This run uses the IHP SG13G2 PDK with a modified .lib file. The gates' delay, capacitance and power values were changed, so the results differ from those of the original IHP SG13G2. The other PDK files (.lef, .gds, wire RC) are unchanged.

===== config.mk =====
export PLATFORM = ihp-sg13g2
export DESIGN_NAME = vc_input_buffer_flat
export DESIGN_NICKNAME = d
export VERILOG_FILES = /design/src/rtl/vc_input_buffer_pkg.sv /design/src/rtl/vc_input_buffer_if.sv /design/src/rtl/vc_input_buffer_fifo_slice.sv /design/src/rtl/vc_input_buffer.sv /design/src/flat_wrapper.sv
export SDC_FILE = /design/constraint.sdc
export NUM_CORES = 1
export LEC_CHECK = 0
export BUFFER_PORTS_ARGS = -buffer_cell sg13g2_buf_2
export CAP_MARGIN = 20
export CELL_PAD_IN_SITES_DETAIL_PLACEMENT = 1
export CELL_PAD_IN_SITES_GLOBAL_PLACEMENT = 1
export CORE_UTILIZATION = 44
export DETAILED_ROUTE_END_ITERATION = 12
export LIB_FILES = /design/modified/sg13g2_stdcell_typ_1p20V_25C.lib
export PLACE_DENSITY = 0.68
export RECOVER_POWER = 50
export SETUP_SLACK_MARGIN = 0.1
export SKIP_LAST_GASP = 1
export SYNTH_ARGS = -nofsm -noshare
export SYNTH_HDL_FRONTEND = slang
export SYNTH_SLANG_ARGS = --single-unit

===== constraint.sdc =====
create_clock -name clk -period 2 [get_ports clk]
set_input_delay 0.2 -clock clk [delete_from_list [all_inputs] [get_ports clk]]
set_output_delay 0.2 -clock clk [all_outputs]
set_load 0.005 [all_outputs]

===== src/rtl/vc_input_buffer_pkg.sv =====
// Shared NoC types and defaults for the router input-port buffer.
// Holds the flit payload type and the default buffer geometry constants.
package params_noc;

    localparam int FLIT_W = 16;
    typedef logic [FLIT_W-1:0] flit_Data_noVC;

    localparam int NUM_VC_DEF         = 2;
    localparam int VC_BUFFER_SIZE_DEF = 8;
    localparam int ON_THRESHOLD_DEF   = 2;
    localparam int OFF_THRESHOLD_DEF  = 6;

    // A single VC still needs a one-bit select field.
    function automatic int vc_sel_w(input int num_vc);
        return (num_vc > 1) ? $clog2(num_vc) : 1;
    endfunction

endpackage


===== src/rtl/vc_input_buffer_if.sv =====
// Bundle of the link-side write/read request signals and per-VC status of the buffer.
// Requests are single-cycle strobes: a write or read takes effect at the clock edge where the
// strobe is high and the accept rule holds; the only backpressure is buf_On_Off/buf_full.
interface vc_input_buffer_if
    import params_noc::*;
#(
    parameter int NUM_VC      = NUM_VC_DEF,
    parameter int BUFFER_SIZE = VC_BUFFER_SIZE_DEF
);
    localparam int VC_W  = vc_sel_w(NUM_VC);
    localparam int CNT_W = $clog2(BUFFER_SIZE + 1);

    flit_Data_noVC             input_Data;
    logic                      write_i;
    logic [VC_W-1:0]           write_vc_i;
    logic                      read_i;
    logic [VC_W-1:0]           read_vc_i;
    flit_Data_noVC             output_Data;
    logic [NUM_VC-1:0]         buf_empty;
    logic [NUM_VC-1:0]         buf_full;
    logic [NUM_VC-1:0]         buf_On_Off;
    logic [NUM_VC*CNT_W-1:0]   num_Flits;
    logic                      overflow_o;
    logic                      underflow_o;

    modport master (
        output input_Data, write_i, write_vc_i, read_i, read_vc_i,
        input  output_Data, buf_empty, buf_full, buf_On_Off, num_Flits, overflow_o, underflow_o
    );

    modport slave (
        input  input_Data, write_i, write_vc_i, read_i, read_vc_i,
        output output_Data, buf_empty, buf_full, buf_On_Off, num_Flits, overflow_o, underflow_o
    );

endinterface


===== src/rtl/vc_input_buffer_fifo_slice.sv =====
// One VC queue: circular storage with any depth >= 2, registered occupancy/status and
// hysteresis flow control. Accept decisions are made by the parent; this slice just obeys them.
module vc_fifo_slice
    import params_noc::*;
#(
    parameter int  BUFFER_SIZE   = VC_BUFFER_SIZE_DEF,
    parameter int  OFF_THRESHOLD = OFF_THRESHOLD_DEF,
    parameter int  ON_THRESHOLD  = ON_THRESHOLD_DEF,
    localparam int PTR_W         = $clog2(BUFFER_SIZE),
    localparam int CNT_W         = $clog2(BUFFER_SIZE + 1)
) (
    input  logic             clk,
    input  logic             rst_n,
    input  logic             wr_acc,
    input  logic             rd_acc,
    input  flit_Data_noVC    wr_data,
    output flit_Data_noVC    head,
    output logic [CNT_W-1:0] count,
    output logic             empty,
    output logic             full,
    output logic             on_off
);

    flit_Data_noVC    mem [BUFFER_SIZE];
    logic [PTR_W-1:0] wr_ptr;
    logic [PTR_W-1:0] rd_ptr;
    logic [CNT_W-1:0] count_nxt;
    logic             on_off_nxt;

    function automatic logic [PTR_W-1:0] ptr_inc(input logic [PTR_W-1:0] p);
        return (p == PTR_W'(BUFFER_SIZE - 1)) ? '0 : p + PTR_W'(1);
    endfunction

    always_comb begin
        count_nxt  = count + CNT_W'(wr_acc) - CNT_W'(rd_acc);
        on_off_nxt = on_off;
        if (count_nxt >= CNT_W'(OFF_THRESHOLD))
            on_off_nxt = 1'b0;
        else if (count_nxt <= CNT_W'(ON_THRESHOLD))
            on_off_nxt = 1'b1;
    end

    // Storage is deliberately left out of reset; only pointers and status are cleared.
    always_ff @(posedge clk) begin
        if (wr_acc)
            mem[wr_ptr] <= wr_data;
    end

    always_ff @(posedge clk or negedge rst_n) begin
        if (!rst_n) begin
            wr_ptr <= '0;
            rd_ptr <= '0;
            count  <= '0;
            empty  <= 1'b1;
            full   <= 1'b0;
            on_off <= 1'b1;
        end else begin
            if (wr_acc) wr_ptr <= ptr_inc(wr_ptr);
            if (rd_acc) rd_ptr <= ptr_inc(rd_ptr);
            count  <= count_nxt;
            empty  <= (count_nxt == '0);
            full   <= (count_nxt == CNT_W'(BUFFER_SIZE));
            on_off <= on_off_nxt;
        end
    end

    assign head = mem[rd_ptr];

endmodule


===== src/rtl/vc_input_buffer.sv =====
// Router input-port buffer: NUM_VC independent queues behind one write port and one read port,
// with per-VC status, hysteresis flow control and sticky overflow/underflow flags.
module vc_input_buffer
    import params_noc::*;
#(
    parameter int NUM_VC        = NUM_VC_DEF,
    parameter int BUFFER_SIZE   = VC_BUFFER_SIZE_DEF,
    parameter int OFF_THRESHOLD = OFF_THRESHOLD_DEF,
    parameter int ON_THRESHOLD  = ON_THRESHOLD_DEF
) (
    input  logic               clk,
    input  logic               rst_n,
    vc_input_buffer_if.slave   bus
);

    localparam int VC_W  = vc_sel_w(NUM_VC);
    localparam int CNT_W = $clog2(BUFFER_SIZE + 1);

    logic [NUM_VC-1:0] wr_acc;
    logic [NUM_VC-1:0] rd_acc;
    logic [NUM_VC-1:0] empty_v;
    logic [NUM_VC-1:0] full_v;
    logic [NUM_VC-1:0] on_off_v;
    logic [CNT_W-1:0]  cnt_v  [NUM_VC];
    flit_Data_noVC     head_v [NUM_VC];
    logic              wr_in_range;
    logic              rd_in_range;
    logic              ovf_evt;
    logic              unf_evt;
    logic              overflow_q;
    logic              underflow_q;

    assign wr_in_range = (32'(bus.write_vc_i) < NUM_VC);
    assign rd_in_range = (32'(bus.read_vc_i) < NUM_VC);

    // A full VC still takes a write when the same VC is popped in that cycle.
    always_comb begin
        wr_acc  = '0;
        rd_acc  = '0;
        ovf_evt = 1'b0;
        unf_evt = 1'b0;
        for (int v = 0; v < NUM_VC; v++) begin
            if (bus.read_i && rd_in_range && bus.read_vc_i == VC_W'(v)) begin
                if (empty_v[v]) unf_evt   = 1'b1;
                else            rd_acc[v] = 1'b1;
            end
            if (bus.write_i && wr_in_range && bus.write_vc_i == VC_W'(v)) begin
                if (!full_v[v] || (bus.read_i && bus.read_vc_i == VC_W'(v))) wr_acc[v] = 1'b1;
                else                                                         ovf_evt   = 1'b1;
            end
        end
    end

    for (genvar v = 0; v < NUM_VC; v++) begin : g_vc
        vc_fifo_slice #(
            .BUFFER_SIZE   (BUFFER_SIZE),
            .OFF_THRESHOLD (OFF_THRESHOLD),
            .ON_THRESHOLD  (ON_THRESHOLD)
        ) u_slice (
            .clk     (clk),
            .rst_n   (rst_n),
            .wr_acc  (wr_acc[v]),
            .rd_acc  (rd_acc[v]),
            .wr_data (bus.input_Data),
            .head    (head_v[v]),
            .count   (cnt_v[v]),
            .empty   (empty_v[v]),
            .full    (full_v[v]),
            .on_off  (on_off_v[v])
        );
        assign bus.num_Flits[v*CNT_W +: CNT_W] = cnt_v[v];
    end

    always_ff @(posedge clk or negedge rst_n) begin
        if (!rst_n) begin
            overflow_q  <= 1'b0;
            underflow_q <= 1'b0;
        end else begin
            overflow_q  <= overflow_q  | ovf_evt;
            underflow_q <= underflow_q | unf_evt;
        end
    end

    assign bus.output_Data = rd_in_range ? head_v[bus.read_vc_i] : '0;
    assign bus.buf_empty   = empty_v;
    assign bus.buf_full    = full_v;
    assign bus.buf_On_Off  = on_off_v;
    assign bus.overflow_o  = overflow_q;
    assign bus.underflow_o = underflow_q;

endmodule


===== src/flat_wrapper.sv =====
// flat-port wrapper written by rule: the top's interface ports become plain ports
module vc_input_buffer_flat import params_noc::*;
#(
    parameter int NUM_VC        = NUM_VC_DEF,
    parameter int BUFFER_SIZE   = VC_BUFFER_SIZE_DEF,
    parameter int OFF_THRESHOLD = OFF_THRESHOLD_DEF,
    parameter int ON_THRESHOLD  = ON_THRESHOLD_DEF
)
  (clk, rst_n, bus_input_Data, bus_write_i, bus_write_vc_i, bus_read_i, bus_read_vc_i, bus_output_Data, bus_buf_empty, bus_buf_full, bus_buf_On_Off, bus_num_Flits, bus_overflow_o, bus_underflow_o);
  vc_input_buffer_if #(.NUM_VC(NUM_VC), .BUFFER_SIZE(BUFFER_SIZE)) bus_i ();
  input  logic clk;
  input  logic rst_n;
  input wire logic [$bits(bus_i.input_Data)-1:0] bus_input_Data;
  input wire logic [$bits(bus_i.write_i)-1:0] bus_write_i;
  input wire logic [$bits(bus_i.write_vc_i)-1:0] bus_write_vc_i;
  input wire logic [$bits(bus_i.read_i)-1:0] bus_read_i;
  input wire logic [$bits(bus_i.read_vc_i)-1:0] bus_read_vc_i;
  output wire logic [$bits(bus_i.output_Data)-1:0] bus_output_Data;
  output wire logic [$bits(bus_i.buf_empty)-1:0] bus_buf_empty;
  output wire logic [$bits(bus_i.buf_full)-1:0] bus_buf_full;
  output wire logic [$bits(bus_i.buf_On_Off)-1:0] bus_buf_On_Off;
  output wire logic [$bits(bus_i.num_Flits)-1:0] bus_num_Flits;
  output wire logic [$bits(bus_i.overflow_o)-1:0] bus_overflow_o;
  output wire logic [$bits(bus_i.underflow_o)-1:0] bus_underflow_o;
  assign bus_i.input_Data = bus_input_Data;
  assign bus_i.write_i = bus_write_i;
  assign bus_i.write_vc_i = bus_write_vc_i;
  assign bus_i.read_i = bus_read_i;
  assign bus_i.read_vc_i = bus_read_vc_i;
  assign bus_output_Data = bus_i.output_Data;
  assign bus_buf_empty = bus_i.buf_empty;
  assign bus_buf_full = bus_i.buf_full;
  assign bus_buf_On_Off = bus_i.buf_On_Off;
  assign bus_num_Flits = bus_i.num_Flits;
  assign bus_overflow_o = bus_i.overflow_o;
  assign bus_underflow_o = bus_i.underflow_o;
  vc_input_buffer #(.NUM_VC(NUM_VC), .BUFFER_SIZE(BUFFER_SIZE), .OFF_THRESHOLD(OFF_THRESHOLD), .ON_THRESHOLD(ON_THRESHOLD)) u_core (.clk(clk), .rst_n(rst_n), .bus(bus_i));
endmodule

===== ihp-sg13g2_excerpts/config.mk =====
# From ihp-sg13g2/config.mk (excerpt)
# The design's config.mk overrides what is set with ?=.
export DONT_USE_CELLS += \
sg13g2_lgcp_1 \
sg13g2_sighold \
sg13g2_slgcp_1 \
sg13g2_dfrbp_2
export CORE_MARGIN ?= 17.5
export PLACE_DENSITY ?= 0.65
export MIN_ROUTING_LAYER    ?= Metal2
export MAX_ROUTING_LAYER    ?= Metal5

===== ihp-sg13g2_excerpts/tech.lef =====
# From ihp-sg13g2/lef/sg13g2_tech.lef (excerpt)
LAYER Metal2
  TYPE ROUTING ;
  DIRECTION VERTICAL ;
  PITCH 0.48 ;
  WIDTH 0.20 ;
END Metal2
LAYER Metal3
  TYPE ROUTING ;
  DIRECTION HORIZONTAL ;
  PITCH 0.42 ;
  WIDTH 0.20 ;
END Metal3
LAYER Metal4
  TYPE ROUTING ;
  DIRECTION VERTICAL ;
  PITCH 0.48 ;
  WIDTH 0.20 ;
END Metal4
LAYER Metal5
  TYPE ROUTING ;
  DIRECTION HORIZONTAL ;
  PITCH 0.42 ;
  WIDTH 0.20 ;
END Metal5
# From ihp-sg13g2/lef/sg13g2_stdcell.lef (excerpt)
SITE CoreSite
  CLASS CORE ;
  SIZE 0.48 BY 3.78 ;
END CoreSite

===== ihp-sg13g2_excerpts/setRC.tcl =====
# From ihp-sg13g2/setRC.tcl (excerpt)
# kohm/um and pF/um, for estimates until the routed wires are extracted.
set_layer_rc -layer Metal2 -resistance 2.53519E-03 -capacitance 1.69121E-04
set_layer_rc -layer Metal3 -resistance 1.54329E-03 -capacitance 1.82832E-04
set_layer_rc -layer Metal4 -resistance 6.31424E-04 -capacitance 1.66454E-04
set_layer_rc -layer Metal5 -resistance 6.84051E-04 -capacitance 8.57431E-05
set_wire_rc -signal -resistance 2.07259E-03 -capacitance 1.73072E-04
set_wire_rc -clock -resistance 2.48603E-03 -capacitance 1.44812E-04

===== ihp-sg13g2_excerpts/modified/cells.lib =====
/* modified .lib: these are not the original PDK's values */
/* Excerpt of the modified library that the flow read. It holds, for a selection of cell families,
   the type with the most instances after synthesis of the first run. Some cells of the worst setup
   path after synthesis of the first run are included. Delay tables are given for some arcs of that
   path, cut to the rows and columns near its slews and loads. Of an arc's conditions, only those
   that set its delay on the path are kept. The other tables are samples, cut to their first index
   points. Everything else is left out. */
/* /design/modified/sg13g2_stdcell_typ_1p20V_25C.lib (modified) */
library (sg13g2_stdcell_typ_1p20V_25C) {
  delay_model : table_lookup;
  capacitive_load_unit (1,pf);
  leakage_power_unit : "1pW";
  time_unit : "1ns";
  voltage_unit : "1V";
  input_threshold_pct_fall : 50;
  input_threshold_pct_rise : 50;
  nom_voltage : 1.2;
  output_threshold_pct_fall : 50;
  output_threshold_pct_rise : 50;
  slew_lower_threshold_pct_fall : 20;
  slew_lower_threshold_pct_rise : 20;
  slew_upper_threshold_pct_fall : 80;
  slew_upper_threshold_pct_rise : 80;
  power_lut_template (POWER_7x7ds1) {
    variable_1 : input_transition_time;
    variable_2 : total_output_net_capacitance;
  }
  lu_table_template (TIMING_DELAY_7x7ds1) {
    variable_1 : input_net_transition;
    variable_2 : total_output_net_capacitance;
  }
  power_lut_template (passive_POWER_7x1ds1) {
    variable_1 : input_transition_time;
  }
  cell (sg13g2_a21o_1) {
    area : 12.7008;
    pin (X) {
      direction : "output";
      function : "((A1*A2)+B1)";
      timing () {
        related_pin : "A2";
        timing_sense : positive_unate;
        timing_type : combinational;
        when : "!B1";
        cell_fall (TIMING_DELAY_7x7ds1) {
          index_1 ("0.0186, 0.0966, 0.174");
          index_2 ("0.001, 0.0234");
          values ( \
            "0.107592, 0.176585", \
            "0.14103, 0.210728", \
            "0.164302, 0.235472" \
          );
        }
      }
    }
    pin (A1) {
      direction : "input";
      capacitance : 0.00266323;
    }
    pin (A2) {
      direction : "input";
      capacitance : 0.00275119;
    }
    pin (B1) {
      direction : "input";
      capacitance : 0.002579;
    }
  }
  cell (sg13g2_a21oi_1) {
    area : 9.072;
    cell_leakage_power : 64.1071;
    pin (Y) {
      direction : "output";
      function : "!((A1*A2)+B1)";
    }
    pin (A1) {
      direction : "input";
      capacitance : 0.00295364;
    }
    pin (A2) {
      direction : "input";
      capacitance : 0.0029885;
    }
    pin (B1) {
      direction : "input";
      capacitance : 0.00282072;
    }
  }
  cell (sg13g2_and3_1) {
    area : 12.7008;
    cell_leakage_power : 129.063;
    pin (X) {
      direction : "output";
      function : "(A*B*C)";
      timing () {
        related_pin : "A";
        timing_sense : positive_unate;
        timing_type : combinational;
        cell_rise (TIMING_DELAY_7x7ds1) {
          index_1 ("0.0186, 0.0966, 0.174");
          index_2 ("0.001, 0.0234");
          values ( \
            "0.0827084, 0.152267", \
            "0.111964, 0.181993", \
            "0.133261, 0.204702" \
          );
        }
      }
    }
    pin (A) {
      direction : "input";
      capacitance : 0.00337251;
    }
    pin (B) {
      direction : "input";
      capacitance : 0.00334417;
    }
    pin (C) {
      direction : "input";
      capacitance : 0.0033549;
    }
  }
  cell (sg13g2_buf_1) {
    area : 7.2576;
    cell_leakage_power : 116.936;
    pin (X) {
      direction : "output";
      function : "A";
      internal_power () {
        related_pin : "A";
        rise_power (POWER_7x7ds1) {
          index_1 ("0.0186, 0.0966, 0.174");
          index_2 ("0.001, 0.0234");
          values ( \
            "0.0034858, 0.0037359", \
            "0.00332026, 0.00352526", \
            "0.00334343, 0.00349382" \
          );
        }
      }
    }
    pin (A) {
      direction : "input";
      capacitance : 0.00210495;
    }
  }
  cell (sg13g2_buf_8) {
    area : 23.5872;
    pin (X) {
      direction : "output";
      function : "A";
      timing () {
        related_pin : "A";
        timing_sense : positive_unate;
        timing_type : combinational;
        cell_fall (TIMING_DELAY_7x7ds1) {
          index_1 ("0.0186, 0.0966");
          index_2 ("0.001, 0.1872");
          values ( \
            "0.06178, 0.126012", \
            "0.098194, 0.163612" \
          );
        }
      }
    }
    pin (A) {
      direction : "input";
      capacitance : 0.00796618;
    }
  }
  cell (sg13g2_dfrbpq_1) {
    area : 48.9888;
    cell_leakage_power : 290.994;
    pin (Q) {
      direction : "output";
      function : "IQ";
      timing () {
        related_pin : "CLK";
        timing_sense : non_unate;
        timing_type : rising_edge;
        cell_rise (TIMING_DELAY_7x7ds1) {
          index_1 ("0.0186, 0.0966");
          index_2 ("0.001, 0.0234, 0.039");
          values ( \
            "0.190701, 0.270298, 0.323144", \
            "0.236537, 0.316836, 0.369823" \
          );
        }
      }
    }
    pin (CLK) {
      direction : "input";
      capacitance : 0.00324053;
      internal_power () {
        rise_power (passive_POWER_7x1ds1) {
          index_1 ("0.0186, 0.0966, 0.174");
          values ( \
            "0.00872697, 0.0084218, 0.00844265" \
          );
        }
      }
    }
    pin (D) {
      direction : "input";
      capacitance : 0.00166096;
    }
    pin (RESET_B) {
      direction : "input";
      capacitance : 0.00595139;
    }
    ff (IQ,IQN) {
      clear : "RESET_B'";
      clocked_on : "CLK";
      next_state : "D";
    }
  }
  cell (sg13g2_inv_1) {
    area : 5.4432;
    cell_leakage_power : 38.432;
    pin (Y) {
      direction : "output";
      function : "!(A)";
      timing () {
        related_pin : "A";
        timing_sense : negative_unate;
        timing_type : combinational;
        cell_rise (TIMING_DELAY_7x7ds1) {
          index_1 ("0.0186, 0.0966, 0.174");
          index_2 ("0.001, 0.0234");
          values ( \
            "0.0255002, 0.105272", \
            "0.0493934, 0.15795", \
            "0.0613295, 0.199677" \
          );
        }
      }
    }
    pin (A) {
      direction : "input";
      capacitance : 0.0030395;
    }
  }
  cell (sg13g2_mux2_1) {
    area : 18.144;
    cell_leakage_power : 258.656;
    pin (X) {
      direction : "output";
      function : "(!S*A0)+(S*A1)";
      timing () {
        related_pin : "S";
        timing_sense : negative_unate;
        timing_type : combinational;
        when : "(A0 * !A1)";
        cell_fall (TIMING_DELAY_7x7ds1) {
          index_1 ("0.0186, 0.0966");
          index_2 ("0.001, 0.0234, 0.039");
          values ( \
            "0.134449, 0.198543, 0.233587", \
            "0.166832, 0.230857, 0.266019" \
          );
        }
      }
      internal_power () {
        related_pin : "S";
        rise_power (POWER_7x7ds1) {
          index_1 ("0.0186, 0.0966");
          index_2 ("0.001, 0.0234");
          values ( \
            "0.00916754, 0.00955194", \
            "0.00907528, 0.0094402" \
          );
        }
      }
    }
    pin (A0) {
      direction : "input";
      capacitance : 0.00275274;
    }
    pin (A1) {
      direction : "input";
      capacitance : 0.00285576;
    }
    pin (S) {
      direction : "input";
      capacitance : 0.00499981;
    }
  }
  cell (sg13g2_nand2_1) {
    area : 7.2576;
    cell_leakage_power : 58.4968;
    pin (Y) {
      direction : "output";
      function : "!(A*B)";
    }
    pin (A) {
      direction : "input";
      capacitance : 0.00354969;
    }
    pin (B) {
      direction : "input";
      capacitance : 0.00366309;
    }
  }
  cell (sg13g2_nand2_2) {
    area : 10.8864;
    pin (Y) {
      direction : "output";
      function : "!(A*B)";
      timing () {
        related_pin : "B";
        timing_sense : negative_unate;
        timing_type : combinational;
        cell_fall (TIMING_DELAY_7x7ds1) {
          index_1 ("0.0186, 0.0966");
          index_2 ("0.001, 0.0468, 0.078");
          values ( \
            "0.0315274, 0.125194, 0.187696", \
            "0.0539142, 0.159944, 0.223119" \
          );
        }
      }
    }
    pin (A) {
      direction : "input";
      capacitance : 0.00687769;
    }
    pin (B) {
      direction : "input";
      capacitance : 0.00702715;
    }
  }
  cell (sg13g2_nor2b_1) {
    area : 9.072;
    cell_leakage_power : 114.627;
    pin (Y) {
      direction : "output";
      function : "!(A+!B_N)";
    }
    pin (A) {
      direction : "input";
      capacitance : 0.00374205;
    }
    pin (B_N) {
      direction : "input";
      capacitance : 0.00290039;
    }
  }
  cell (sg13g2_nor4_2) {
    area : 21.7728;
    pin (Y) {
      direction : "output";
      function : "!(A+B+C+D)";
      timing () {
        related_pin : "D";
        timing_sense : negative_unate;
        timing_type : combinational;
        cell_rise (TIMING_DELAY_7x7ds1) {
          index_1 ("0.0186, 0.0966");
          index_2 ("0.001, 0.0468, 0.078");
          values ( \
            "0.0909082, 0.496274, 0.765953", \
            "0.126344, 0.533675, 0.804396" \
          );
        }
      }
    }
    pin (A) {
      direction : "input";
      capacitance : 0.00737137;
    }
    pin (B) {
      direction : "input";
      capacitance : 0.00731796;
    }
    pin (C) {
      direction : "input";
      capacitance : 0.00726024;
    }
    pin (D) {
      direction : "input";
      capacitance : 0.00708348;
    }
  }
  cell (sg13g2_o21ai_1) {
    area : 9.072;
    cell_leakage_power : 122.841;
    pin (Y) {
      direction : "output";
      function : "!((A1+A2)*B1)";
      timing () {
        related_pin : "A1";
        timing_sense : negative_unate;
        timing_type : combinational;
        cell_rise (TIMING_DELAY_7x7ds1) {
          index_1 ("0.0186, 0.0966, 0.174");
          index_2 ("0.001, 0.0234, 0.039");
          values ( \
            "0.0681783, 0.2281, 0.337604", \
            "0.0972553, 0.261153, 0.370945", \
            "0.116162, 0.28944, 0.399635" \
          );
        }
      }
    }
    pin (A1) {
      direction : "input";
      capacitance : 0.00438302;
    }
    pin (A2) {
      direction : "input";
      capacitance : 0.00434278;
    }
    pin (B1) {
      direction : "input";
      capacitance : 0.00417252;
    }
  }
  cell (sg13g2_or2_1) {
    area : 9.072;
    cell_leakage_power : 105.703;
    pin (X) {
      direction : "output";
      function : "(A+B)";
      timing () {
        related_pin : "A";
        timing_sense : positive_unate;
        timing_type : combinational;
        cell_rise (TIMING_DELAY_7x7ds1) {
          index_1 ("0.0186, 0.0966");
          index_2 ("0.001, 0.0234");
          values ( \
            "0.047348, 0.102766", \
            "0.0785655, 0.134424" \
          );
        }
      }
    }
    pin (A) {
      direction : "input";
      capacitance : 0.00288844;
    }
    pin (B) {
      direction : "input";
      capacitance : 0.00268763;
    }
  }
  cell (sg13g2_tiehi) {
    area : 7.2576;
    cell_leakage_power : 55.7435;
    pin (L_HI) {
      direction : "output";
      function : "1";
    }
  }
  cell (sg13g2_xnor2_1) {
    area : 14.5152;
    cell_leakage_power : 149.971;
    pin (Y) {
      direction : "output";
      function : "!(A^B)";
      timing () {
        related_pin : "A";
        timing_sense : non_unate;
        timing_type : combinational;
        cell_rise (TIMING_DELAY_7x7ds1) {
          index_1 ("0.0186, 0.0966, 0.174");
          index_2 ("0.001, 0.0234, 0.039");
          values ( \
            "0.056028, 0.192007, 0.284637", \
            "0.0843959, 0.22514, 0.318145", \
            "0.102019, 0.253758, 0.347566" \
          );
        }
      }
    }
    pin (A) {
      direction : "input";
      capacitance : 0.00579044;
    }
    pin (B) {
      direction : "input";
      capacitance : 0.00524096;
    }
  }
}

The following results are with the modified .lib, not the original.
* After elaboration in Yosys (flattened, before gate mapping)
Memory sizes are Yosys's and may differ from the RTL's. Index checks and enable logic that the tools add are counted. Widths: inputs -> output; s select.
Operators by class: $lt $le $gt $ge 5, div/mod/pow operators 0, equality and inequality tests 6, add/subtract/negate cells 8, reduce and logical (&&, ||, !) cells 12, $mul 0, muxes and demuxes 31, bitwise logic cells 5, shifts and indexed selects 0
Operator list (count):
- $mux 16 | 3
- $mux 1 | 24
- $add 3x1->3 const B | 4
- $eq 3x3->1 const B | 4
- $mux 3 | 4
- $add 4x1->4 | 2
- $eq 4x4->1 const B | 2
- $ge 4x3->1 const B | 2
- $le 4x2->1 const B | 2
- $logic_not 4->1 | 2
- $sub 4x1->4 | 2
- $logic_and 1x1->1 | 4
- $reduce_bool 2->1 | 2
- $ge 2x2->1 const B | 1
- $logic_not 1->1 | 2
- $logic_or 1x1->1 | 2
- $not 1->1 | 2
- $not 1->2 | 1
- $or 1x1->1 | 2
Storage, ports and cells: input bits 22, RAM bits 256, output and inout port bits 32, memories kept 2, bits in read-only memories 0, word-level logic and storage cells 83, flip-flop bits (word level) 28, latch bits 0
Memories:
- u_core.g_vc[0].u_slice.mem | depth 8, bits a word 16, rd ports 1, clocked after Yosys merged registers in 0, write ports 1, line vc_input_buffer_fifo_slice.sv:24 | flit_Data_noVC mem [BUFFER_SIZE];
- u_core.g_vc[1].u_slice.mem | depth 8, bits a word 16, rd ports 1, clocked after Yosys merged registers in 0, write ports 1, line vc_input_buffer_fifo_slice.sv:24

* Depth between registers and ports, before layout
Gate-level depths: netlist of the first run.
depth after elaboration 10, gate-level depth with buffers 9, mapped depth without buffers 6

* By module
Synthesis of the first run repeated with hierarchy kept, for this count alone.
Second synthesis, totals: cells, all modules 872, area, all modules 24352.6 µm²
By module, submodules not included:
- vc_fifo_slice | sequential area each 6907.4 µm², cells an instance 419, area each 11875.1 µm², times used 2
- vc_input_buffer | sequential area each 98.0 µm², cells an instance 34, area each 602.4 µm², times used 1

* Worst setup path after synthesis of the first run
No wires, ideal clock.
path type in2reg, from in bus_read_i, to mem u_core.g_vc[1].u_slice.mem[0][10] (netlist bit), data arrival time 1309 ps, slack 542 ps, required time 1851 ps, stages on the path 7, buffers on the path 3, setup time 149 ps, cells stage by stage buf_8 nand2_2 a21o_1 buf_8 nor4_2 buf_8 mux2_1
Between the ends: longest elaborated chain between the ends 6
RTL lines:
- start, declared | line flat_wrapper.sv:16 | input wire logic [$bits(bus_i.read_i)-1:0] bus_read_i;
- $logic_and 1x1->1 | line vc_input_buffer.sv:48 | if (!full_v[v] || (bus.read_i && bus.read_vc_i == VC_W'(v))) wr_acc[v] = 1'b1;
- $logic_or 1x1->1 | line vc_input_buffer.sv:48
- $mux 1 | line vc_input_buffer.sv:48
- $mux 1 | line vc_input_buffer.sv:47 | if (bus.write_i && wr_in_range && bus.write_vc_i == VC_W'(v)) begin
- $mux 1 | line vc_input_buffer_fifo_slice.sv:45 | if (wr_acc)
- $mux 1 (implied by the code) | line vc_input_buffer_fifo_slice.sv:46 | mem[wr_ptr] <= wr_data;
- end, declared | line vc_input_buffer_fifo_slice.sv:24
Every way passes these cells.

* Worst setup path in the final report of the first run
from reg u_core.g_vc[0].u_slice.full, to mem u_core.g_vc[0].u_slice.mem[0][13] (netlist bit)
Between the ends: longest elaborated chain between the ends 6
RTL lines:
- start, declared | line vc_input_buffer_fifo_slice.sv:20 | output logic full,
- start signal, assigned | line vc_input_buffer_fifo_slice.sv:62 | full <= (count_nxt == CNT_W'(BUFFER_SIZE));
- $logic_not 1->1 | line vc_input_buffer.sv:48
- $logic_or 1x1->1 | line vc_input_buffer.sv:48
- $mux 1 | line vc_input_buffer.sv:48
- $mux 1 | line vc_input_buffer.sv:47
- $mux 1 | line vc_input_buffer_fifo_slice.sv:45
- $mux 1 (implied by the code) | line vc_input_buffer_fifo_slice.sv:46
- end, declared | line vc_input_buffer_fifo_slice.sv:24
Every way passes these cells.

* The excerpt's cells in the synthesized netlist of the first run
Cells by type:
- dfrbpq_1 | count 284, area of all instances 13912.8 µm²
- mux2_1 | count 276, area of all instances 5007.7 µm²
- buf_1 | count 74, area of all instances 537.1 µm²
- o21ai_1 | count 24, area of all instances 217.7 µm²
- a21oi_1 | count 23, area of all instances 208.7 µm²
- nand2_1 | count 20, area of all instances 145.2 µm²
- xnor2_1 | count 18, area of all instances 261.3 µm²
- nor2b_1 | count 15, area of all instances 136.1 µm²
- inv_1 | count 13, area of all instances 70.8 µm²
- buf_8 | count 9, area of all instances 212.3 µm²
- and3_1 | count 5, area of all instances 63.5 µm²
- a21o_1 | count 3, area of all instances 38.1 µm²
- nor4_2 | count 2, area of all instances 43.5 µm²
- nand2_2 | count 2, area of all instances 21.8 µm²
- or2_1 | count 2, area of all instances 18.1 µm²
- tiehi | count 1, area of all instances 7.3 µm²
- other types (21) | count 164, area of all instances 3459.8 µm²
- total | count 935, area of all instances 24361.7 µm²

* Slew, load and delay along the worst setup path after synthesis of the first run
No wires, ideal clock.
Start of the path: path type in2reg, input arrival 0.2000 ns
Arc by arc:
- buf_8 | timing arc A to X, edges rise to rise, slew at the input 0.0000 ns, output load 0.0396 pF, arc delay 0.0607 ns
- nand2_2 | timing arc B to Y, edges rise to fall, slew at the input 0.0316 ns, output load 0.0056 pF, arc delay 0.0450 ns
- a21o_1 | timing arc A2 to X, edges fall to fall, slew at the input 0.0284 ns, output load 0.0078 pF, arc delay 0.1329 ns
- buf_8 | timing arc A to X, edges fall to fall, slew at the input 0.0445 ns, output load 0.0313 pF, arc delay 0.0844 ns
- nor4_2 | timing arc D to Y, edges fall to rise, slew at the input 0.0275 ns, output load 0.0384 pF, arc delay 0.4259 ns
- buf_8 | timing arc A to X, edges rise to rise, slew at the input 0.5526 ns, output load 0.0505 pF, arc delay 0.2079 ns
- mux2_1 | timing arc S to X, edges rise to fall, slew at the input 0.0575 ns, output load 0.0017 pF, arc delay 0.1525 ns
End of the path: data arrival time 1.3093 ns, required time 1.8510 ns, slack 0.5417 ns

The following results are with the modified .lib, not the original.
==> metrics.cfg, run 1 <==
[critical_path]
startpoint_type=flop
critPathKind=reg -> reg
worstPathRequired_ps=2140
regToRegEndpoint=u_core.g_vc[0].u_slice.mem[0][13]
path_max_fanout=8
r2r_slack_ps=220
worstSetupEndpointType=flop
cp.arrival_ps=1920
r2r_start=u_core.g_vc[0].u_slice.full
reg2reg_depth=5

[global_route]
grt_max_degree=9
gr-total-overflow=0
grt_pass1_vias=8826
antenna_found_initial=0
grt_pass1_wl_um=64800
grt_usage_pct=7.67

[clock_network]
clkTransAtPathRegs_ps=30
h-tree-depth=3
numCtsBuffers=45
cts_setup_buffers=0
post_cts_resized=3
ctsLongestPathBuffers=3
cts_hold_buffers=0
ctsRootBufferMaster=buf_8
clock_latency_ps=290
cts_tree=done
cts.sinks=284

[drt]
viasPerCell=5.85
via_count=7700
wirelength_um=42500
drt_iter0_drc=256
metal3_length_um=18700
wl_metal4_um=191
wl_per_cell_um=32.2
metal2Wirelength_um=23600
drc=0
final_antenna_net_count=0
first_pass_iters=4

[finish]
layout-drive-gt1-share_pct=10.1
fin_cells=1317
area_growth_pct=18.5
seq_area_sq_um=13900
utilization_pct=53.3
final_nets=1336
fill_cells=3163
diodes=0
final_cell_area_sq_um=28900
multi_input_area_sq_um=9320

[sta]
holdWs_ps=127
rsz0062_at_grt=false
drv_fanout=0
slew-limit-headroom_pct=80.5
finalSetupViolations=0
finalMaxSlewViolations=0
period_needed_ps=1780
final.period_utilization_pct=88.9
fmax_mhz=563
finClkSkew_ps=7.12
tightest_slew_ps=490
fin_setup_tns_ps=0
hold_viol=0

[synth]
synth-simple-area-share_pct=4.16
synthMuxAreaShare_pct=30.6
mappedNetlistArea_sq_um=24400
ys_seq_area_share_pct=57.1
syn_area_per_cell_sq_um=26.1
ys_seq_elements=284
synth_comb_area_leader=multiplexers
synth_ff_type=dfrbpq_1
synth_cells=935
synth_compound_area_share_pct=2.35
yosysWarnings=1
synth_cell_type_count=37
synth_xor_area_share_pct=1.31

[floorplan]
num_tap_cells=0
core-area_sq_um=54100
fp.dieH_um=270
initial_utilization_pct=45.0
die_w_um=270
ios=54
dieArea_sq_um=73100
rows=61

[placement]
io_buffers=53
post-dp-hpwl_um=31900
gp_congestion=0.436
placed_cell_area_sq_um=26900
placedCellCount=1267

[min_path]
hp-start=bus_input_Data[15]
hold_end=u_core.g_vc[1].u_slice.mem[7][15]
whs_path_depth=2
hold_class=in -> reg

[power_and_ir_drop]
power_per_cell_area_nw_per_um2=689
ir_drop_mv=11.2
leakagePower_nw=1570

[outcome]
status=finished clean

[job]
drv_cap=0

## metrics by stage
step                worst slack [ps]  power [mW]
floorplan                        542        14.5
global placement                 271        16.2
detailed placement               267        16.3
CTS                              137        20.1
global route                    94.6        21.0
finish                           222        19.9
## cell usage after synthesis, types with 4 or more instances
| library cell | instances | area (sq um) |
|---|---|---|
| nor2b_1 | 15 | 136 |
| xor2_1 | 4 | 58.1 |
| mux4_1 | 64 | 2440 |
| buf_8 | 9 | 212 |
| nand4_1 | 4 | 43.5 |
| nand2_1 | 20 | 145 |
| nor2_1 | 12 | 87.1 |
| and3_1 | 5 | 63.5 |
| nand3b_1 | 5 | 63.5 |
| xnor2_1 | 18 | 261 |
| nor3_1 | 5 | 45.4 |
| nand3_1 | 12 | 109 |
| a21oi_1 | 23 | 209 |
| buf_2 | 25 | 227 |
| buf_1 | 74 | 537 |
| a22oi_1 | 6 | 65.1 |
| mux2_1 | 276 | 5010 |
| o21ai_1 | 24 | 218 |
| dfrbpq_1 | 284 | 13900 |
| nand2b_1 | 7 | 63.5 |
| inv_1 | 13 | 70.8 |
## critical path, cell delays in order, from the launching register on
cell      delay, ps
dfrbpq_1        250
a21oi_1         330
nand2b_2        130
nor3_1          410
buf_2           290
mux2_1          200
## power breakdown
group          internal (mW)  switching, mW
Clock                   1.97           1.74
Combinational           3.64           2.35
Sequential              9.04           1.13
Total                   14.7           5.22
## layer usage
metal   part of all wire (%)  global-route usage, %  up-vias
Metal5                     0                      0        -
Metal4                  0.45                      0        0
Metal3                    44                   12.5       16
Metal2                    56                   18.8     3518
Metal1                     -                      -     4166
## sequential cells by signal (all words and copies together), names as in the netlist
| signal | count |
|---|---|
| u_core.g_vc.u_slice.full | 2 |
| u_core.g_vc.u_slice.on_off | 2 |
| u_core.g_vc.u_slice.mem | 256 |
| u_core.bus.overflow_o | 1 |
| u_core.g_vc.u_slice.wr_ptr | 6 |
| u_core.g_vc.u_slice.empty | 2 |
| u_core.bus.underflow_o | 1 |
| u_core.g_vc.u_slice.rd_ptr | 6 |
| u_core.g_vc.u_slice.count | 8 |
## placed cells by master (no fill, tap or decap), types with 3 or more instances in the layout
cell type | Yosys | routed
a22oi_1 | 6 | 6
nand2_1 | 20 | 20
inv_1 | 13 | 13
xor2_1 | 4 | 4
dfrbpq_2 | 0 | 5
buf_1 | 74 | 117
nand4_1 | 4 | 4
dfrbpq_1 | 284 | 279
buf_2 | 25 | 57
xnor2_1 | 18 | 18
nor4_1 | 3 | 4
nor3_1 | 5 | 6
and2_1 | 3 | 3
tiehi | 1 | 256
buf_8 | 9 | 18
mux4_1 | 64 | 64
mux2_1 | 276 | 276
nor2b_1 | 15 | 15
and3_1 | 5 | 5
buf_16 | 0 | 40
nand2b_1 | 7 | 7
o21ai_1 | 24 | 24
nor2_1 | 12 | 13
nand3_1 | 12 | 12
buf_4 | 3 | 5
a21oi_1 | 23 | 24
nand3b_1 | 5 | 5
a21o_1 | 3 | 3
## cell families after synthesis
logic type,after synthesis
xor+xnor,22
other cells,1
mux,340
compound gates,59
flops,284
buf+inv,124
simple gates,105
## layout make-up
cell class / count / area share, %
Tie cell: 256 / 6.44
Clock inverter: 1 / 0.0377
Clock buffer: 49 / 7.02
Multi-Input combinational cell: 526 / 32.3
Sequential cell: 284 / 48.2
Inverter: 13 / 0.245
Timing Repair Buffer: 188 / 5.72
## how the worst max path moves through the flow
stage | startpoint | endpoint | cells past startpoint
finish | u_core.g_vc[0].u_slice.full | u_core.g_vc[0].u_slice.mem[0][13] | 5
global route | u_core.g_vc[1].u_slice.full | u_core.g_vc[1].u_slice.mem[3][12] | 5
CTS | u_core.g_vc[1].u_slice.rd_ptr[1] | bus_output_Data[14] | 7
detailed placement | bus_read_vc_i | u_core.g_vc[0].u_slice.mem[4][0] | 7
global placement | bus_write_vc_i | u_core.g_vc[0].u_slice.mem[3][8] | 7
floorplan | bus_read_i | u_core.g_vc[1].u_slice.mem[0][10] | 7
(Power assumes the default switching activity.)
==> run 2: changes to the inputs <==
- CTS_BUF_LIST: default -> sg13g2_buf_4 sg13g2_buf_8
- GPL_TIMING_DRIVEN: default -> 0
The following results are with the modified .lib, not the original.
==> run 2 against run 1 <==
Combinational power rose by 9.2%. Via count is 4.5% higher. Cell area is 1.4% lower. Die area unchanged. Largest power group unchanged. Wire length up 10%.
==> metrics.cfg, run 2 (synthesis results as in run 1) <==
[finish]
final_cell_area_sq_um=28500  ; was 28900 sq um
fin_cells=1360  ; was 1317
final_cell_mix=dfrbpq_1, mux2_1, tiehi, buf_1  ; was dfrbpq_1, mux2_1, tiehi, buf_1, mux4_1
final_nets=1378  ; was 1336
utilization_pct=52.6  ; was 53.3%
largest_register=u_core.g_vc.u_slice.mem  ; unchanged
top_regs=u_core.g_vc.u_slice.mem x256, u_core.g_vc.u_slice.count x8  ; unchanged
area_growth_pct=16.8  ; was 18.5%
layout-drive-gt1-share_pct=9.34  ; was 10.1%
diodes=0  ; unchanged
largest_reg_flops=256  ; unchanged
mostFrequentLayoutCell=dfrbpq_1  ; unchanged

[drt]
wirelength_um=46800  ; was 42500 um
first_pass_iters=4  ; unchanged
final_antenna_net_count=0  ; unchanged
viasPerCell=5.92  ; was 5.85
drc=0  ; unchanged
via_count=8048  ; was 7700
wl_per_cell_um=34.4  ; was 32.2 um
drt_iter0_drc=266  ; was 256

[clock_network]
h-tree-depth=3  ; unchanged
cts.sinks=284  ; unchanged
clkTransAtPathRegs_ps=30  ; about the same
ctsRootBufferMaster=buf_8  ; unchanged
cts_hold_buffers=0  ; unchanged
ctsLongestPathBuffers=3  ; unchanged
numCtsBuffers=45  ; unchanged
cts_tree=done  ; unchanged
clock_latency_ps=280  ; was 290 ps

[critical_path]
r2r_slack_ps=150  ; was 220 ps
r2r_start=u_core.g_vc[0].u_slice.full  ; unchanged
cp_cell_sequence=a21oi_2 -> nor2b_1 -> and3_1 -> buf_1 -> buf_4 -> buf_2 -> mux2_1  ; was a21oi_1 -> nand2b_2 -> nor3_1 -> buf_2 -> mux2_1
path_max_fanout=8  ; unchanged
cp_top_family=buffers and inverters  ; was simple AND/OR/NAND/NOR gates
regToRegEndpoint=u_core.g_vc[0].u_slice.mem[2][13]  ; was u_core.g_vc[0].u_slice.mem[0][13]
reg2reg_depth=7  ; was 5
crit_path_top_delay_cell=dfrbpq_1  ; was nor3_1
worstSetupEndpointType=flop  ; unchanged
startpoint_type=flop  ; unchanged
cp.arrival_ps=1980  ; was 1920 ps
worstPathRequired_ps=2130  ; was 2140 ps
critPathKind=reg -> reg  ; unchanged
cpPeakStageDelay_ps=270  ; was 410 ps
critPathBufInv=3  ; was 1

[sta]
finClkSkew_ps=6.99  ; was 7.12 ps
period_needed_ps=1850  ; was 1780 ps
final.period_utilization_pct=92.5  ; was 88.9%
fmax_mhz=541  ; was 563 MHz
setup_slack_ps=151  ; was 222 ps
tightest_slew_ps=415  ; was 490 ps
holdWs_ps=124  ; was 127 ps
rsz0062_at_grt=true  ; was false
hold_viol=0  ; unchanged
drv_fanout=0  ; unchanged
finalSetupViolations=0  ; unchanged
slew-limit-headroom_pct=83.4  ; was 80.5%
finalMaxSlewViolations=0  ; unchanged

[job]
drv_cap=0  ; unchanged

[global_route]
grt_pass1_wl_um=69100  ; was 64800 um
gr-total-overflow=0  ; unchanged
grt_pass1_vias=8928  ; was 8826
grt_usage_pct=8.39  ; was 7.67%
antenna_found_initial=0  ; unchanged
grt_max_degree=9  ; unchanged

[placement]
gp_congestion=0.437  ; was 0.436
placedCellCount=1291  ; was 1267
io_buffers=34  ; was 53
placed_cell_area_sq_um=27000  ; was 26900 sq um
pre_cts_slack_ps=-654  ; was 267 ps
post-dp-hpwl_um=35100  ; was 31900 um

[power_and_ir_drop]
ir_drop_mv=6.31  ; was 11.2 mV
combPwrFrac_pct=34.2  ; was 30.1%
leakagePower_nw=1570  ; about the same
clkPwrFrac_pct=13.9  ; was 18.7%
p_int_mw=13.9  ; was 14.7 mW
p_sw_share_pct=27.2  ; was 26.3%
power.switching_mw=5.20  ; was 5.22 mW
power_per_cell_area_nw_per_um2=671  ; was 689 nW/um^2
seqPwrFrac_pct=51.8  ; was 51.2%

[floorplan]
die_w_um=270  ; unchanged
ios=54  ; unchanged
core-area_sq_um=54100  ; unchanged
fp.dieH_um=270  ; unchanged
num_tap_cells=0  ; unchanged
initial_utilization_pct=45.0  ; unchanged
rows=61  ; unchanged
dieArea_sq_um=73100  ; unchanged

[min_path]
hp-start=bus_read_i  ; was bus_input_Data[15]
whs_path_depth=3  ; was 2
hold_end=u_core.g_vc[0].u_slice.rd_ptr[1]  ; was u_core.g_vc[1].u_slice.mem[7][15]
hold_class=in -> reg  ; unchanged

[outcome]
status=finished clean  ; unchanged

## run 2: changes by cell type in the layout (fill, tap and decap cells not counted), sizes merged
cell  before  now
buf      237  280
## run 2: worst reg2reg max path, stage by stage, from the launching register on
cell,delay (ps)
dfrbpq_1,270
a21oi_2,190
nor2b_1,270
and3_1,150
buf_1,250
buf_4,190
buf_2,190
mux2_1,190
## run 2: what timing repair did
item,4_1_cts,5_1_grt
endpoints found under the setup margin,57,25
resized for setup,48,15
cloned,0,0
setup buffers,13,5
pin swaps,9,5
endpoints found under the hold margin,0,0
## run 2: layer usage
metal | vias to the layer above | GRT usage, % | wire length (um)
Metal4 | 0 | 0 | 1150
Metal2 | 3718 | 20.0 | 24200
Metal5 | - | 0 | 0
Metal3 | 64 | 14.1 | 21400
Metal1 | 4266 | - | -
## run 2: power groups by stage
stage / clock network (mW) / registers (mW) / logic, mW
2_1_floorplan: 0 / 9.63 / 4.89
3_3_place_gp: 0 / 9.93 / 6.23
3_5_place_dp: 0 / 9.99 / 6.44
4_1_cts: 2.70 / 9.93 / 6.62
5_1_grt: 2.90 / 10.1 / 7.11
6_report: 2.66 / 9.90 / 6.54
## run 2: worst max-delay path by stage
stage | start | endpoint | slack (ps) | cells after the start
finish | u_core.g_vc[0].u_slice.full | u_core.g_vc[0].u_slice.mem[2][13] | 150 | 7
global route | u_core.g_vc[0].u_slice.full | u_core.g_vc[0].u_slice.mem[1][9] | 40 | 8
CTS | u_core.g_vc[0].u_slice.rd_ptr[1] | bus_output_Data[5] | 100 | 8
detailed placement | u_core.g_vc[0].u_slice.rd_ptr[0] | bus_output_Data[10] | -650 | 9
global placement | u_core.g_vc[0].u_slice.rd_ptr[0] | bus_output_Data[10] | -60 | 7
floorplan | bus_read_i | u_core.g_vc[1].u_slice.mem[0][10] | 540 | 7
## run 2: layout make-up
| class | instances | area, sq um |
|---|---|---|
| fillers | 3216 | 25700 |
| flip-flops and latches | 284 | 13900 |
| multi-input cells | 526 | 9350 |
| tie cells | 256 | 1860 |
| clock buffers | 50 | 1170 |
| repair buffers | 119 | 1090 |
| plain buffers | 111 | 1010 |
| inverters | 13 | 70.8 |
| clock inverters | 1 | 10.9 |
## run 2: per-stage QoR
step / TNS [ps] / total power, mW
after floorplan: 0 / 14.5
after global placement: -74.3 / 16.2
after detailed placement: -18860 / 16.4
after CTS: 0 / 19.2
after global routing: 0 / 20.1
final: 0 / 19.1
